===== src/rtl/mem_ctrl.sv =====
// mem_ctrl: MAR/MDR sequencer driving the RAM strobes for single and burst read/write transactions.
module mem_ctrl #(
  parameter int ADDR_W = 9,
  parameter int DATA_W = 32,
  parameter int RD_WAIT = 1
) (
  input  logic              clk,
  input  logic              reset,
  input  logic              req,
  input  logic              we,
  input  logic [ADDR_W-1:0] addr,
  input  logic [3:0]        burst_len,
  input  logic [DATA_W-1:0] wdata,
  output logic              wdata_ack,
  output logic [DATA_W-1:0] rdata,
  output logic              rdata_valid,
  output logic              busy,
  output logic              done,
  output logic [ADDR_W-1:0] MARout,
  output logic [DATA_W-1:0] mem_d,
  input  logic [DATA_W-1:0] mem_q,
  output logic              read,
  output logic              write
);
  typedef enum logic [1:0] {IDLE, RD, WR, DONE} state_t;
  state_t state, state_n;
  logic [3:0] beats, cnt;
  logic start, beat_end;
  always_ff @(posedge clk or posedge reset)
    if (reset) state <= IDLE;
    else state <= state_n;
  always_comb begin
    start = state == IDLE && req;
    beat_end = state == RD && cnt == 4'(RD_WAIT - 1);
    read = state == RD;
    write = state == WR;
    done = state == DONE;
    busy = state != IDLE;
    wdata_ack = !reset && ((start && we) || (state == WR && beats != 4'd0));
    state_n = state == IDLE ? (req ? (we ? WR : RD) : IDLE) :
              state == RD   ? (beat_end && beats == 4'd0 ? DONE : RD) :
              state == WR   ? (beats == 4'd0 ? DONE : WR) : IDLE;
  end
  always_ff @(posedge clk or posedge reset)
    if (reset) begin
      MARout <= '0;
      mem_d <= '0;
      rdata <= '0;
      rdata_valid <= 1'b0;
      beats <= 4'd0;
      cnt <= 4'd0;
    end else begin
      rdata_valid <= beat_end;
      if (start) begin
        MARout <= addr;
        beats <= burst_len;
        cnt <= 4'd0;
      end
      if (wdata_ack) mem_d <= wdata;
      if (state == RD) cnt <= beat_end ? 4'd0 : cnt + 4'd1;
      if (beat_end) rdata <= mem_q;
      if ((beat_end || state == WR) && beats != 4'd0) begin
        MARout <= MARout + ADDR_W'(1);
        beats <= beats - 4'd1;
      end
    end
endmodule


===== config.mk =====
export PLATFORM = asap7
export DESIGN_NAME = mem_ctrl
export DESIGN_NICKNAME = d
export VERILOG_FILES = /design/src/rtl/mem_ctrl.sv
export SDC_FILE = /design/constraint.sdc
export NUM_CORES = 1
export LEC_CHECK = 0
export BUFFER_PORTS_ARGS = -buffer_cell BUFx2_ASAP7_75t_R
export CORE_MARGIN = 1.5
export CORE_UTILIZATION = 55
export CORNER = TC
export DETAILED_ROUTE_END_ITERATION = 10
export MAX_ROUTING_LAYER = M5
export PLACE_DENSITY = 0.93
export SETUP_SLACK_MARGIN = 2.0
export SYNTH_ARGS = -nofsm -noshare
export SYNTH_HDL_FRONTEND = slang
export SYNTH_SLANG_ARGS = --single-unit

===== constraint.sdc =====
# times in ps, capacitances in fF
create_clock -name clk -period 445 [get_ports clk]
set_input_delay 66.75 -clock clk [delete_from_list [all_inputs] [get_ports clk]]
set_output_delay 66.75 -clock clk [all_outputs]
set_load 5 [all_outputs]

==> results of run 1 <==
-- power groups by stage --
stage | clock (W) | sequential [W] | combinational, W
3_3_place_gp | 0 | 0.000445 | 0.000788
6_report | 0.000121 | 0.000440 | 0.000799
4_1_cts | 0.000121 | 0.000440 | 0.000802
5_1_grt | 0.000129 | 0.000445 | 0.000832
2_1_floorplan | 0 | 0.000439 | 0.000654
3_5_place_dp | 0 | 0.000449 | 0.000798
-- per-stage QoR --
| step | cells | hold slack (ps) | instance area [µm²] | utilization [%] |
|---|---|---|---|---|
| 2_1_floorplan | 485 | 61.6 | 61.6 | - |
| 3_3_place_gp | 705 | 63.6 | 74.1 | 72.7 |
| 3_5_place_dp | 705 | 65.7 | 74.1 | 72.7 |
| 4_1_cts | 720 | 13.9 | 75.6 | 74.1 |
| 5_1_grt | 720 | 10.0 | 75.6 | 74.1 |
| 6_report | 720 | 15.4 | 75.6 | 74.1 |
-- worst min path at each step --
| stage | startpoint | to |
|---|---|---|
| 2_1_floorplan | cnt[0]$_DFFE_PP0P_ | cnt[0]$_DFFE_PP0P_ |
| 3_3_place_gp | cnt[0]$_DFFE_PP0P_ | cnt[0]$_DFFE_PP0P_ |
| 3_5_place_dp | MARout[4]$_DFFE_PP0P_ | MARout[4]$_DFFE_PP0P_ |
| 4_1_cts | addr[1] | MARout[1]$_DFFE_PP0P_ |
| 5_1_grt | burst_len[3] | beats[3]$_DFFE_PP0P_ |
| 6_report | burst_len[3] | beats[3]$_DFFE_PP0P_ |
-- Yosys cell counts, drive strengths merged --
| cell | instances |
|---|---|
| INV | 93 |
| DFFASRHQN | 84 |
| OR2 | 70 |
| OA21 | 64 |
| BUF | 19 |
| AO21 | 17 |
| NAND2 | 8 |
| AND3 | 5 |
| AO32 | 5 |
| NOR2 | 5 |
| OR3 | 5 |
| AO22 | 4 |
| AOI21 | 3 |
| OA211 | 3 |
| OAI22 | 3 |
| OR4 | 3 |
| AND4 | 2 |
| AO221 | 2 |
| OAI21 | 2 |
| AND2 | 1 |
| AOI221 | 1 |
| OA31 | 1 |
| OR5 | 1 |
| TIEHI | 1 |
-- layout by cell type (no fill, tap or decap), types with 2 or more instances in the layout --
master,n
OAI22x1,3
BUFx2,168
NOR2x1,5
INVx3,2
OR3x1,5
AND3x1,4
OAI21x1,2
AO32x1,5
OA211x2,3
INVx1,91
AOI21x1,3
OR4x1,3
AO21x1,17
DFFASRHQNx1,84
OR2x2,70
BUFx8,2
NAND2x1,7
AO221x1,2
AO22x1,3
INVx4,2
AND4x1,2
OA21x2,64
BUFx3,5
TIEHIx1,84
-- cell families (layout without fill, tap and decap cells) --
kind of cell / after synthesis / count (layout) / synth area share [%]
compound gates: 105 / 105 / 19.4
buf+inv: 112 / 273 / 10.2
flops: 84 / 84 / 55.0
simple gates: 100 / 100 / 15.4
other cells: 1 / 84 / 0.0755
-- per-layer routing --
metal	routed length, µm	part of all wire, %	vias to the layer above
M1	-	-	1646
M2	505	38	2358
M3	573	43	413
M4	167	12	82
M5	96	7.1	0
M6	0	0	0
M7	0	0	-
-- flip-flops by register name, indices dropped and copies added, names as in the netlist --
name / cells
state: 2
mem_d: 32
rdata: 32
rdata_valid: 1
MARout: 9
beats: 4
cnt: 4
-- cell type report --
| type | instances | share of cell area (%) |
|---|---|---|
| flip-flops and latches | 84 | 42.1 |
| inverters | 93 | 5.46 |
| well taps | 74 | 2.86 |
| repair buffers | 165 | 16.1 |
| clock buffers | 12 | 1.60 |
| multi-input cells | 205 | 26.7 |
| tie cells | 84 | 4.86 |
| clock inverters | 3 | 0.309 |
-- worst register-to-register path, stage delays in order (launching register included) --
cell	delay, ps
DFFASRHQNx1	102
INVx4	20
OR5x1	83
INVx1	60
BUFx3	53
AO221x1	45
==> results.cfg, run 1 <==
[clock_network]
ctsHtreeMaxLevel = 3
clock_path_buffers = 2
hold_buffers = 0
cts_resized = 0
clk_pin_slew_worst_paths_ps = 39
cts_buffers = 9
postCtsSetupRepairBufs = 0
insertion_delay_ps = 65
cts.sinks = 84
root_buffer = BUFx2
cts_tree = built

[die]
die-area_um2 = 176
dieHeight_um = 13.3
fp.coreArea_um2 = 102
placementRows = 37
dieWidth_um = 13.3
pin_count = 160
start_util_pct = 56.8

[sta]
setup_viol_count_final = 0
tightest_slew_ps = 180
fmax_mhz = 2540
setup_slack_ps = 50.6
min_period_ps = 394
slew_violations = 0
fin_skew_ps = 6.25
rsz0062_at_grt = no
finalHoldViolations = 0
tns_ps = 0
min_period_over_period_pct = 88.6
maxSlewHeadroom_pct = 43.7

[placement]
gp_congestion = 0.584
preCtsSetupSlack_ps = 78.3
port_buffers = 159
dpl.hpwl_um = 1050

[synth]
netlist_area_um2 = 57.9
yosys_warnings = 1
post-synth-top-area-cell = DFFASRHQNx1
ys_seq_elements = 84
synth_top_cell_area_share_pct = 55.0
synth_seq_area_share_pct = 55.0
synthCells = 402
synth_area_leaders = DFFASRHQNx1 (55%), OA21x2 (11%), OR2x2 (11%), INVx1 (6.9%), AO21x1 (2.6%)
ys_types = 30
synth.avg_cell_area_um2 = 0.144

[flow_run]
maxCapViolCount = 0

[layout]
n_fill_cell = 506
multiInputGateArea_um2 = 20.1
areaGrowthSynthToFinish_pct = 30.5
final_layout_size_suffix_gt1_share_pct = 50.2
seqCellArea_um2 = 31.8
nNetsFinal = 723
n_antenna_cell = 0

[hold_path]
hold_path.class = input port to register
min_delay_path_depth = 2

[worst_setup_path]
crit_slowest_cell = DFFASRHQNx1
crit_chain = AND3x2 > NAND2x1 > AO21x1 > INVx1 > BUFx2
cp.required_ps = 378
path_buf_inv = 2
critPathArrivalTime_ps = 328
rr_worst_depth = 5
cp_top_family = flip-flops
worstSetupStartpoint = state[1]$_DFF_PP0_
rr_startpoint = state[1]$_DFF_PP0_
critical_path_class = register to primary output
worstPathMaxFanout = 16
slowest_delay_ps = 102
crit_path_end = wdata_ack
rrSetupSlack_ps = 71
end_kind = primary output
crit_cells = 5
cp-start-kind = register
rr_endpoint = state[1]$_DFF_PP0_

[grt]
grt.total_usage_pct = 12.0
grt_max_degree = 46
grt_util_m4_pct = 2.88
grt_pass1_wl_um = 2090
grt_pass1_vias = 4190
grtUsagem3_pct = 16.0
grt-ovfl-total = 0
grtUsagem2_pct = 22.2
top_usage_layer = M2

[route]
drtAntennaViolNets = 0
drt_first_iter_violations = 110
routed_wl_um = 1340
drc = 0
wl_per_cell_um = 1.87
drtPass1Iterations = 3
num_vias = 4499
viasPerCell = 6.25

[pwr]
pwr-share-seq_pct = 32.3
irDropWorstVdd_mv = 6.46
comb_power_share_pct = 58.8
p_clk_share_pct = 8.9
intPower_w = 0.000772
power.total_w = 0.00136
swShare_pct = 43.2
cellPowerDensity_nw_per_um2 = 18000
power_switching_w = 0.000588
leakagePower_nw = 52.7

[outcome]
outcome = finished clean
(Power assumes the default switching activity.)
==> inputs of run 2 (changes only) <==
--- a/config.mk
+++ b/config.mk
@@ -9,3 +9,3 @@
 export CORE_MARGIN = 1.5
-export CORE_UTILIZATION = 55
+export CORE_UTILIZATION = 40
 export CORNER = TC
@@ -13,3 +13,3 @@
 export MAX_ROUTING_LAYER = M5
-export PLACE_DENSITY = 0.93
+export PLACE_DENSITY = 0.73
 export SETUP_SLACK_MARGIN = 2.0
==> constraint.sdc (replaced) <==
# times in ps, capacitances in fF
create_clock -name clk -period 445 [get_ports clk]
set_input_delay 22.25 -clock clk [delete_from_list [all_inputs] [get_ports clk]]
set_output_delay 22.25 -clock clk [all_outputs]
set_load 5 [all_outputs]
==> results.cfg, run 2 (synthesis results as in run 1) <==
[pwr]
leakagePower_nw = 59.1
cellPowerDensity_nw_per_um2 = 16900
irDropWorstVdd_mv = 3.32

[route]
drt_first_iter_violations = 104
routed_wl_um = 1430
drc = 0
viasPerCell = 5.93
drtPass1Iterations = 4
drtAntennaViolNets = 0
wl_per_cell_um = 1.75
num_vias = 4858

[die]
placementRows = 44
fp.coreArea_um2 = 142
dieHeight_um = 15.0
die-area_um2 = 226
dieWidth_um = 15.0
start_util_pct = 40.7
pin_count = 160

[sta]
rsz0062_at_grt = no
tightest_slew_ps = 182
holdWs_ps = 5.53
min_period_ps = 412
fin_skew_ps = 3.76
maxSlewHeadroom_pct = 43.2
fmax_mhz = 2420
min_period_over_period_pct = 92.7
finalHoldViolations = 0
tns_ps = 0
slew_violations = 0
setup_viol_count_final = 0
setup_slack_ps = 32.6

[placement]
dpl.hpwl_um = 1060
gp_congestion = 0.607
dpl_cell_area_um2 = 74.5
preCtsSetupSlack_ps = 83.0
port_buffers = 159

[clock_network]
cts.sinks = 84
root_buffer = BUFx4
cts_tree = built
insertion_delay_ps = 64
cts_resized = 0
clock_path_buffers = 2
clk_pin_slew_worst_paths_ps = 24
ctsHtreeMaxLevel = 3
cts_buffers = 9

[layout]
fin_area_um2 = 82.5
final_cell_mix = BUFx2 (246), INVx1 (91), DFFASRHQNx1 (84), TIEHIx1 (84), OR2x2 (70)
n_fill_cell = 724
nNetsFinal = 807
final_layout_size_suffix_gt1_share_pct = 56.0
final_common_cell = BUFx2
largest_registers = mem_d (32), rdata (32), MARout (9)
areaGrowthSynthToFinish_pct = 42.5
n_antenna_cell = 0

[worst_setup_path]
critPathArrivalTime_ps = 390
rr_worst_depth = 4
rrSetupSlack_ps = 74
crit_slowest_cell = DFFASRHQNx1
end_kind = primary output
cp.required_ps = 423
crit_chain = AND3x2 > NAND2x1 > AO21x1 > INVx1 > BUFx3 > BUFx2
cp-start-kind = register
rr_startpoint = state[0]$_DFF_PP0_
worstPathMaxFanout = 33
slowest_delay_ps = 101
critical_path_class = register to primary output
rr_endpoint = rdata[27]$_DFFE_PP0P_

[outcome]
outcome = finished clean

[grt]
grt_max_degree = 46
grt_pass1_vias = 4655
grt.total_usage_pct = 10.0
grt-ovfl-total = 0
grt_pass1_wl_um = 2270

[hold_path]
hold_path.class = input port to register
min-delay-start = addr[2]
holdPathEnd = MARout[2]$_DFFE_PP0P_
min_delay_path_depth = 3

[flow_run]
maxCapViolCount = 0
[run 2: changes by cell type in the layout (fill, tap and decap cells not counted), sizes merged]
| cell | previous run | this run |
|---|---|---|
| INV | 96 | 95 |
| BUF | 177 | 263 |
[run 2: worst max-delay path: cells and delay by family, from the launching register on]
kind	cells	cell delay (ps)
compound gates	1	27
flops	1	101
simple gates	2	86
buf+inv	3	98
[run 2: worst max path at each step]
stage / start / slack (ps) / to / depth (start not counted)
after floorplan: state[1]$_DFF_PP0_ / 172 / beats[2]$_DFFE_PP0P_ / 8
after global routing: state[0]$_DFF_PP0_ / 19 / wdata_ack / 6
after CTS: state[0]$_DFF_PP0_ / 37 / wdata_ack / 6
final: state[0]$_DFF_PP0_ / 33 / wdata_ack / 6
after detailed placement: state[0]$_DFF_PP0_ / 83 / rdata[26]$_DFFE_PP0P_ / 4
after global placement: state[0]$_DFF_PP0_ / 93 / rdata[7]$_DFFE_PP0P_ / 4
[run 2: where the power goes]
group	leakage (nW)	internal, W	total, W	switching (W)
combinational	41.4	0.000346	0.000808	0.000462
sequential	15.4	0.000390	0.000445	0.0000550
clock	2.27	0.0000693	0.000143	0.0000739
[run 2: repair_timing]
| item | 4_1_cts | 5_1_grt |
|---|---|---|
| setup buffers | 0 | 0 |
| hold buffers | 85 | 0 |
| endpoints found under the hold margin | 96 | 0 |
| endpoints found under the setup margin | 0 | 0 |
[run 2: layer usage]
metal | vias up | wire (µm) | track usage, %
M3 | 342 | 666 | 14.7
M6 | 0 | 0 | -
M1 | 1815 | - | -
M4 | 80 | 135 | 2.36
M5 | 0 | 78 | 3.38
M7 | - | 0 | -
M2 | 2621 | 552 | 17.4
[run 2: stage by stage]
| stage | total power, W | cells | util, % |
|---|---|---|---|
| CTS | 0.00140 | 819 | 57.9 |
| global route | 0.00145 | 819 | 57.9 |
| global placement | 0.00124 | 718 | 52.3 |
| finish | 0.00140 | 819 | 57.9 |
| detailed placement | 0.00125 | 718 | 52.3 |
| floorplan | 0.00109 | 485 | - |
[run 2: layout make-up]
class	instances	area (µm²)	area share (%)
repair buffers	249	18.3	22.2
clock inverters	2	0.175	0.212
flip-flops and latches	84	31.8	38.6
inverters	93	4.13	5.00
multi-input cells	205	20.1	24.4
tie cells	84	3.67	4.45
well taps	88	2.57	3.11
clock buffers	14	1.65	2.00
